**src/rtl/if_stage_bht.sv**
```systemverilog
// rtl/if_stage_bht.sv - fetch stage: PC register, B-type/JAL prediction, 2-bit saturating BHT
// Define IF_PERF_CNT_EN to add the pred_cnt_o / mispred_cnt_o performance counters.
module if_stage_bht #(
   parameter int unsigned BHT_DEPTH = 64,
   parameter logic [31:0] RESET_PC  = 32'h0,
   parameter logic [1:0]  BHT_INIT  = 2'b01,
   parameter int unsigned CNT_W     = 32
) (
   input  logic             clk,
   input  logic             reset_n,
   input  logic             stall_i,
   input  logic [31:0]      instruction_i,
   input  logic             resolve_valid_i,
   input  logic [31:0]      resolve_pc_i,
   input  logic             resolve_taken_i,
   input  logic             resolve_mispred_i,
   input  logic [31:0]      resolve_target_i,
   output logic [31:0]      pc_o,
   output logic             br_pred_o,
   output logic [31:0]      new_pc_pred_o
`ifdef IF_PERF_CNT_EN
   ,
   output logic [CNT_W-1:0] pred_cnt_o,
   output logic [CNT_W-1:0] mispred_cnt_o
`endif
);
   localparam int unsigned IDX_W     = $clog2(BHT_DEPTH);
   localparam logic [6:0]  OP_BRANCH = 7'b1100011;
   localparam logic [6:0]  OP_JAL    = 7'b1101111;

   logic [31:0]      pc_q, pc_d;
   logic [1:0]       bht_q [BHT_DEPTH];
   logic [1:0]       upd_cnt_d;
   logic [IDX_W-1:0] rd_idx, wr_idx;
   logic [31:0]      imm_b, imm_j, target;
   logic             redirect;
   logic             unused_resolve_pc;

   assign rd_idx            = pc_q[IDX_W+1:2];
   assign wr_idx            = resolve_pc_i[IDX_W+1:2];
   assign unused_resolve_pc = ^{resolve_pc_i[31:IDX_W+2], resolve_pc_i[1:0]};
   assign redirect          = resolve_valid_i & resolve_mispred_i;
   assign pc_o              = pc_q;

   assign imm_b = {{20{instruction_i[31]}}, instruction_i[7], instruction_i[30:25],
                   instruction_i[11:8], 1'b0};
   assign imm_j = {{12{instruction_i[31]}}, instruction_i[19:12], instruction_i[20],
                   instruction_i[30:21], 1'b0};

   always_comb begin
      br_pred_o = 1'b0;
      target    = pc_q + imm_b;
      case (instruction_i[6:0])
         OP_BRANCH: br_pred_o = bht_q[rd_idx][1];
         OP_JAL: begin
            br_pred_o = 1'b1;
            target    = pc_q + imm_j;
         end
         default: ;
      endcase
      new_pc_pred_o = br_pred_o ? target : pc_q + 32'd4;
   end

   // A redirect from execute wins over a stall so a wrong path is never held.
   always_comb begin
      pc_d = new_pc_pred_o;
      if (redirect)
         pc_d = resolve_target_i;
      else if (stall_i)
         pc_d = pc_q;
   end

   always_comb begin
      upd_cnt_d = bht_q[wr_idx];
      if (resolve_taken_i) begin
         if (upd_cnt_d != 2'b11) upd_cnt_d = upd_cnt_d + 2'd1;
      end else begin
         if (upd_cnt_d != 2'b00) upd_cnt_d = upd_cnt_d - 2'd1;
      end
   end

   always_ff @(posedge clk or negedge reset_n) begin
      if (!reset_n) pc_q <= RESET_PC;
      else          pc_q <= pc_d;
   end

   // Prediction reads bht_q combinationally, so a same-cycle update is seen next cycle.
   always_ff @(posedge clk or negedge reset_n) begin
      if (!reset_n) begin
         for (int i = 0; i < int'(BHT_DEPTH); i++) bht_q[i] <= BHT_INIT;
      end else if (resolve_valid_i) begin
         bht_q[wr_idx] <= upd_cnt_d;
      end
   end

`ifdef IF_PERF_CNT_EN
   logic [CNT_W-1:0] pred_cnt_q, mispred_cnt_q;

   always_ff @(posedge clk or negedge reset_n) begin
      if (!reset_n) begin
         pred_cnt_q    <= '0;
         mispred_cnt_q <= '0;
      end else begin
         if (!stall_i && br_pred_o && !redirect) pred_cnt_q <= pred_cnt_q + 1'b1;
         if (redirect) mispred_cnt_q <= mispred_cnt_q + 1'b1;
      end
   end

   assign pred_cnt_o    = pred_cnt_q;
   assign mispred_cnt_o = mispred_cnt_q;
`endif

endmodule

```
**config.mk**
```make
export PLATFORM = asap7
export DESIGN_NAME = if_stage_bht
export DESIGN_NICKNAME = d
export VERILOG_FILES = /design/src/rtl/if_stage_bht.sv
export SDC_FILE = /design/constraint.sdc
export NUM_CORES = 1
export LEC_CHECK = 0
export ABC_AREA = 1
export BUFFER_PORTS_ARGS = -buffer_cell BUFx4_ASAP7_75t_R
export CAP_MARGIN = 0
export CORE_ASPECT_RATIO = 1.2
export CORE_UTILIZATION = 50
export CORNER = BC
export DETAILED_ROUTE_END_ITERATION = 7
export PLACE_DENSITY = 0.7
export SKIP_CTS_REPAIR_TIMING = 1
export SYNTH_ARGS = -nofsm -noshare
export SYNTH_HDL_FRONTEND = slang
export SYNTH_SLANG_ARGS = --single-unit
```
**constraint.sdc**
```tcl
# times in ps, capacitances in fF
create_clock -name clk -period 740 [get_ports clk]
set_input_delay 0 -clock clk [delete_from_list [all_inputs] [get_ports clk]]
set_output_delay 0 -clock clk [all_outputs]
set_load 5 [all_outputs]
```
## Word level (Yosys, flattened, before mapping)

Index checks and enable logic that the tools add are counted.
Widths: inputs -> output; s select.

| cells by class | value |
|---|---|
| add/subtract/negate cells | 5 |
| multipliers | 0 |
| div/mod/pow operators | 0 |
| order comparisons | 3 |
| equality and inequality tests | 4 |
| shift-type cells | 0 |
| multiplexer cells | 17 |
| bitwise logic cells | 3 |
| reductions and logical operators | 2 |

Operators with widths:

| cell | count |
|---|---|
| $bwmux 128 | 1 |
| $mux 32 | 4 |
| $add 32x32->32 | 2 |
| $add 32x3->32 const B | 1 |
| $bmux 2 s6 | 2 |
| $mux 2 | 8 |
| $eq 7x7->1 const B | 2 |
| $ge 7x7->1 const B | 2 |
| $not 6->7 | 2 |
| $demux 2 s6 | 1 |
| $lt 7x1->1 const B | 1 |
| $add 2x1->2 const B | 1 |
| $ne 2x1->1 const B | 1 |
| $ne 2x2->1 const B | 1 |
| $pmux 1 s2 | 1 |
| $reduce_bool 2->1 | 1 |
| $sub 2x1->2 const B | 1 |
| $and 1x1->1 | 1 |
| $logic_and 1x1->1 | 1 |

| storage, ports and cells | value |
|---|---|
| bits in registers | 160 |
| latch bits | 0 |
| RAM bits | 0 |
| bits in read-only memories | 0 |
| output and inout port bits | 65 |
| logic and storage cells | 99 |
| memories | 0 |

## Longest topological paths before layout

| depth | value |
|---|---|
| depth after elaboration | 8 |
| depth in mapped cells | 16 |
| depth with buffers taken out | 16 |

## Least setup slack after synthesis

No wires, ideal clock.

| timing path | value |
|---|---|
| path type | flip-flop to flip-flop |
| start point | register pc_q[5], in the netlist pc_o[5] |
| end point | register pc_q[15], in the netlist pc_o[15] |
| library setup time | 15.4 ps |
| data arrival time | 272.4 ps |
| required time | 724.6 ps |
| path slack | 452.1 ps |
| stages on the path, launching flop included | 13 |
| path buffers | 1 |
| clock period less this slack | 287.9 ps |
| path through | DFFASRHQNx1 > BUFx4f > INVx2 > AND3x2 > NAND2x1 > OR4x1 > NOR2x2 > AND3x1 > NAND2x1 > XOR2x2 > AND2x2 > AOI21x1 > OAI21x1 |

| between the ends | value |
|---|---|
| longest elaborated chain between the ends | 8 |
| elaborated cells between the ends (all ways) | 12 |

Ends and longest elaborated chain:

| what | RTL line | RTL |
|---|---|---|
| start, declared | 31 | `logic [31:0] pc_q, pc_d;` |
| start signal, assigned | 84 | `else pc_q <= pc_d;` |
| $not 6->7 (implied by the code) | 54 | `OP_BRANCH: br_pred_o = bht_q[rd_idx][1];` |
| $bmux 2 s6 | 54 |  |
| $mux 2 (implied by the code) (2 in a row) | 54 |  |
| $pmux 1 s2 | 53 | `case (instruction_i[6:0])` |
| $mux 32 (*) | 61 | `new_pc_pred_o = br_pred_o ? target : pc_q + 32'd4;` |
| $mux 32 (*) | 69 | `else if (stall_i)` |
| $mux 32 (*) | 67 | `if (redirect)` |

Mark *: on every way between the ends. The rest lies on a longest branch, timed or not. The select of a mux whose other input is x is not followed.
A chain may end at the register's enable or synchronous reset.

## Worst setup path in the final report

| timing path | value |
|---|---|
| start point | register pc_q[2], in the netlist pc_o[2] |
| end point | output new_pc_pred_o[30] |

| between the ends | value |
|---|---|
| longest elaborated chain between the ends | 6 |
| elaborated cells between the ends (all ways) | 10 |

Ends and longest elaborated chain:

| what | RTL line | RTL |
|---|---|---|
| $not 6->7 (implied by the code) | 54 |  |
| $bmux 2 s6 | 54 |  |
| $mux 2 (implied by the code) (2 in a row) | 54 |  |
| $pmux 1 s2 | 53 |  |
| $mux 32 (*) | 61 |  |
| end, declared | 20 | `output logic [31:0] new_pc_pred_o` |

Marked as above.

==> impl_results.md <==
- Outcome: complete, no violations
- Setup_tns: 0 ps
- Die Wd: about 21 um
- Switching Power: ~0.64 mW
- Root Driver: BUFx8
- Sequential area share after synthesis: around 28%
- Sw Share: 41.48%
- Antenna-violating nets left: 0
- Main flop type after synthesis: DFFASRHQNx1
- Wire per inst: approximately 2.4 um
- CP Cell Sequence: INVx1, BUFx3, OA21x2, OA21x2, AOI211x1, OAI21x1, OAI22x1, AOI21x1, AOI21x1, BUFx3, INVx2, NOR2x1, AOI21x1, INVx1, BUFx4
- Slew headroom: between 30% and 40%
- Hold crit path type: in2async
- Crit path launch type: flop
- Share of cells above drive strength 1: between 30 and 40%
- TritonCTS sink count: 160
- Via/cell ratio: 7.145
- Row count: 84
- Vias in the first global route: ~15,000
- Largest net degree at the start of global routing: a little over 80
- Fin. max-slew vios: 0
- Syn. warnings: 1
- N_diodes: 0
- Initial Utilization: 50.42%
- Syn Std Cell Area: between 200 and 250 um2
- Num ports: 167
- Worst vdd ir: approximately 2.4 mV
- Slowest stage delay, CP: ~100 ps
- Via count: roughly 17,000
- Die ar.: 519.7 um2
- TritonCTS clock tree: built
- Post-DP HPWL: 4060 um
- GPL Wtd Cong: 0.6027
- R2R cell count: 15
- Commonest non-fill, non-tap cell in the layout: INVx1
- Internal power: 0.9041 mW
- Area Overhead vs Synth: 17.40%
- Period utilization: 75.75%
- Data arrival time of the worst path: between 500 and 600 ps
- Layout net count: around 2,300
- Global-route wire length before repair: 8244 um
- Top post-synthesis cells by area: DFFASRHQNx1 (28%), AOI21x1 (12%), NOR2x1 (8.4%)
- Tightest Pin Transition: around 200 ps
- Routed WL: ~5600 um
- Clock buffer depth: 2
- Clock power frac: 26.1%
- CP required: approximately 740 ps
- Cell repeated most along the worst path: AOI21x1
- Final min period: between 500 and 600 ps
- Fmax: between 1500 and 2000 MHz
- Place WS: approximately 250 ps
- Final Power: 1.545 mW
- Master of the slowest instance on the critical path: DFFASRHQNx1
- Lkg Pwr: between 100 and 150 nW
- Library cells used by synthesis: 43
- Worst Clk Skew: roughly 7.7 ps
- RSZ-0062 raised after global routing: no
- CP endpoint kind: output pin
- IO Port Bufs: 140
- CTS Buf Count: 17
- Grt ovf: 0
- Final Hold Violating Endpoints: 0
- Clock transition at path regs: approximately 11 ps
- Mapped Avg Cell Area: between 0.1 and 0.15 um2
- Total core area: between 400 and 500 um2
- Logic pwr share: between 40 and 50%
- Detailed-route DRC error count: 0
- Synth area leader: DFFASRHQNx1
- Commonest cells after routing, fill and taps aside: INVx1 (300), AOI21x1 (222), NOR2x1 (208)
- Final core occ: 59.19%
- Worst Path Class, Setup: reg2out
- Setup slack after layout: about 180 ps
- Pre-Repair DR Iteration Count: 4
- Mapped Cells: between 1,500 and 2,000
- Post-synth top area share: 28.07%
- Die extent in y: ~25 um
- Max-Cap Viols: 0
- Setup-failing EPs final: 0
- Sequential share of power: about 26%
- GRT Util Overall: 12.88%
- Post-synthesis register bit count: 160
- Power Density: 6090 mW/mm2
- Clock latency on the worst-skew pair: about 63 ps
- H-tree depth: 4
- CP Max Fanout: 35
- Fraction of registers with async set/reset: 100.0%
- DRT iter0 DRCs: 237
==> power by group through the flow <==
stage	Combinational [mW]	Sequential (mW)	Clock (mW)
finish	0.741	0.401	0.404
global route	0.770	0.404	0.418
CTS	0.713	0.401	0.407
detailed placement	0.711	0.406	0
global placement	0.705	0.405	0
floorplan	0.600	0.390	0
==> through the flow <==
stage	cells	area (um2)	hold slack, ps
after floorplan	1927	223.1	-25.79
after global routing	2335	253.7	0.2535
after detailed placement	2171	236.9	20.44
final	2335	253.7	1.563
after global placement	2170	236.6	20.36
after CTS	2201	243.9	-43.32
==> Yosys cell counts, types with 5 or more instances <==
master,instances
AOI22x1,28
NOR3x1,13
NOR2x1,208
DFFASRHQNx1,160
NAND3x1,26
AO221x1,7
BUFx6f,5
AOI21x1,222
INVx2,8
OAI22x1,5
XNOR2x2,22
BUFx4f,8
BUFx2,39
AND3x1,25
NAND2x1,128
NAND2x2,19
OAI21x1,122
XOR2x2,40
AND2x2,123
AOI221x1,9
BUFx3,19
AO21x1,62
NOR2x2,17
NAND3x2,9
AO32x1,11
OA21x2,101
INVx1,300
==> layout make-up <==
class	count	area, um2
inverter	309	13.66
fill	2373	174.9
multi-input combinational	1225	135.2
clock inverter	6	0.5395
sequential	160	60.65
tap	168	4.899
tie	160	6.998
timing repair buffer	283	25.19
clock buffer	24	6.546
==> final timing paths <==
| check | start | to | slack [ps] |
|---|---|---|---|
| worst max-delay path | pc_o[2] | new_pc_pred_o[30] | 179 |
| worst min-delay path | reset_n | bht_q[89] | 2 |
| worst max register to register | pc_o[2] | pc_o[5] | 229 |
| worst min register to register | bht_q[36] | bht_q[36] | 48 |
| max in group asynchronous | reset_n | bht_q[36] | 552 |
| min in group clk | stall_i | pc_o[3] | 2 |
==> routing by layer <==
layer	GRT usage (%)	routed length [um]	up-vias
M1	-	-	6301
M2	25.60	1757	9301
M3	30.55	3206	944
M4	2.075	473	135
M5	3.501	172	2
M6	0	5	0
M7	0	0	-
==> critical path: cells and delay by family, from the launching register on <==
family          cells  cell delay (ps)
compound gates      8              118
flops               1              104
buf+inv             6              221
simple gates        1               23
==> sequential cells by signal, indices dropped and copies added (netlist names) <==
name,count
bht_q,128
pc_o,32
==> kinds of logic after synthesis <==
family                     count (synthesis)  synth area share [%]
AOI/OAI and AO/OA                        576                 30.83
other                                      1               0.02024
adders and majority gates                  2                0.1552
DFF                                      160                 28.07
and+or+nand+nor                          583                 26.82
xor gates and xnor gates                  64                 4.763
buffers and inverters                    382                 9.344
No activity file was read; power rests on OpenSTA's default activity.
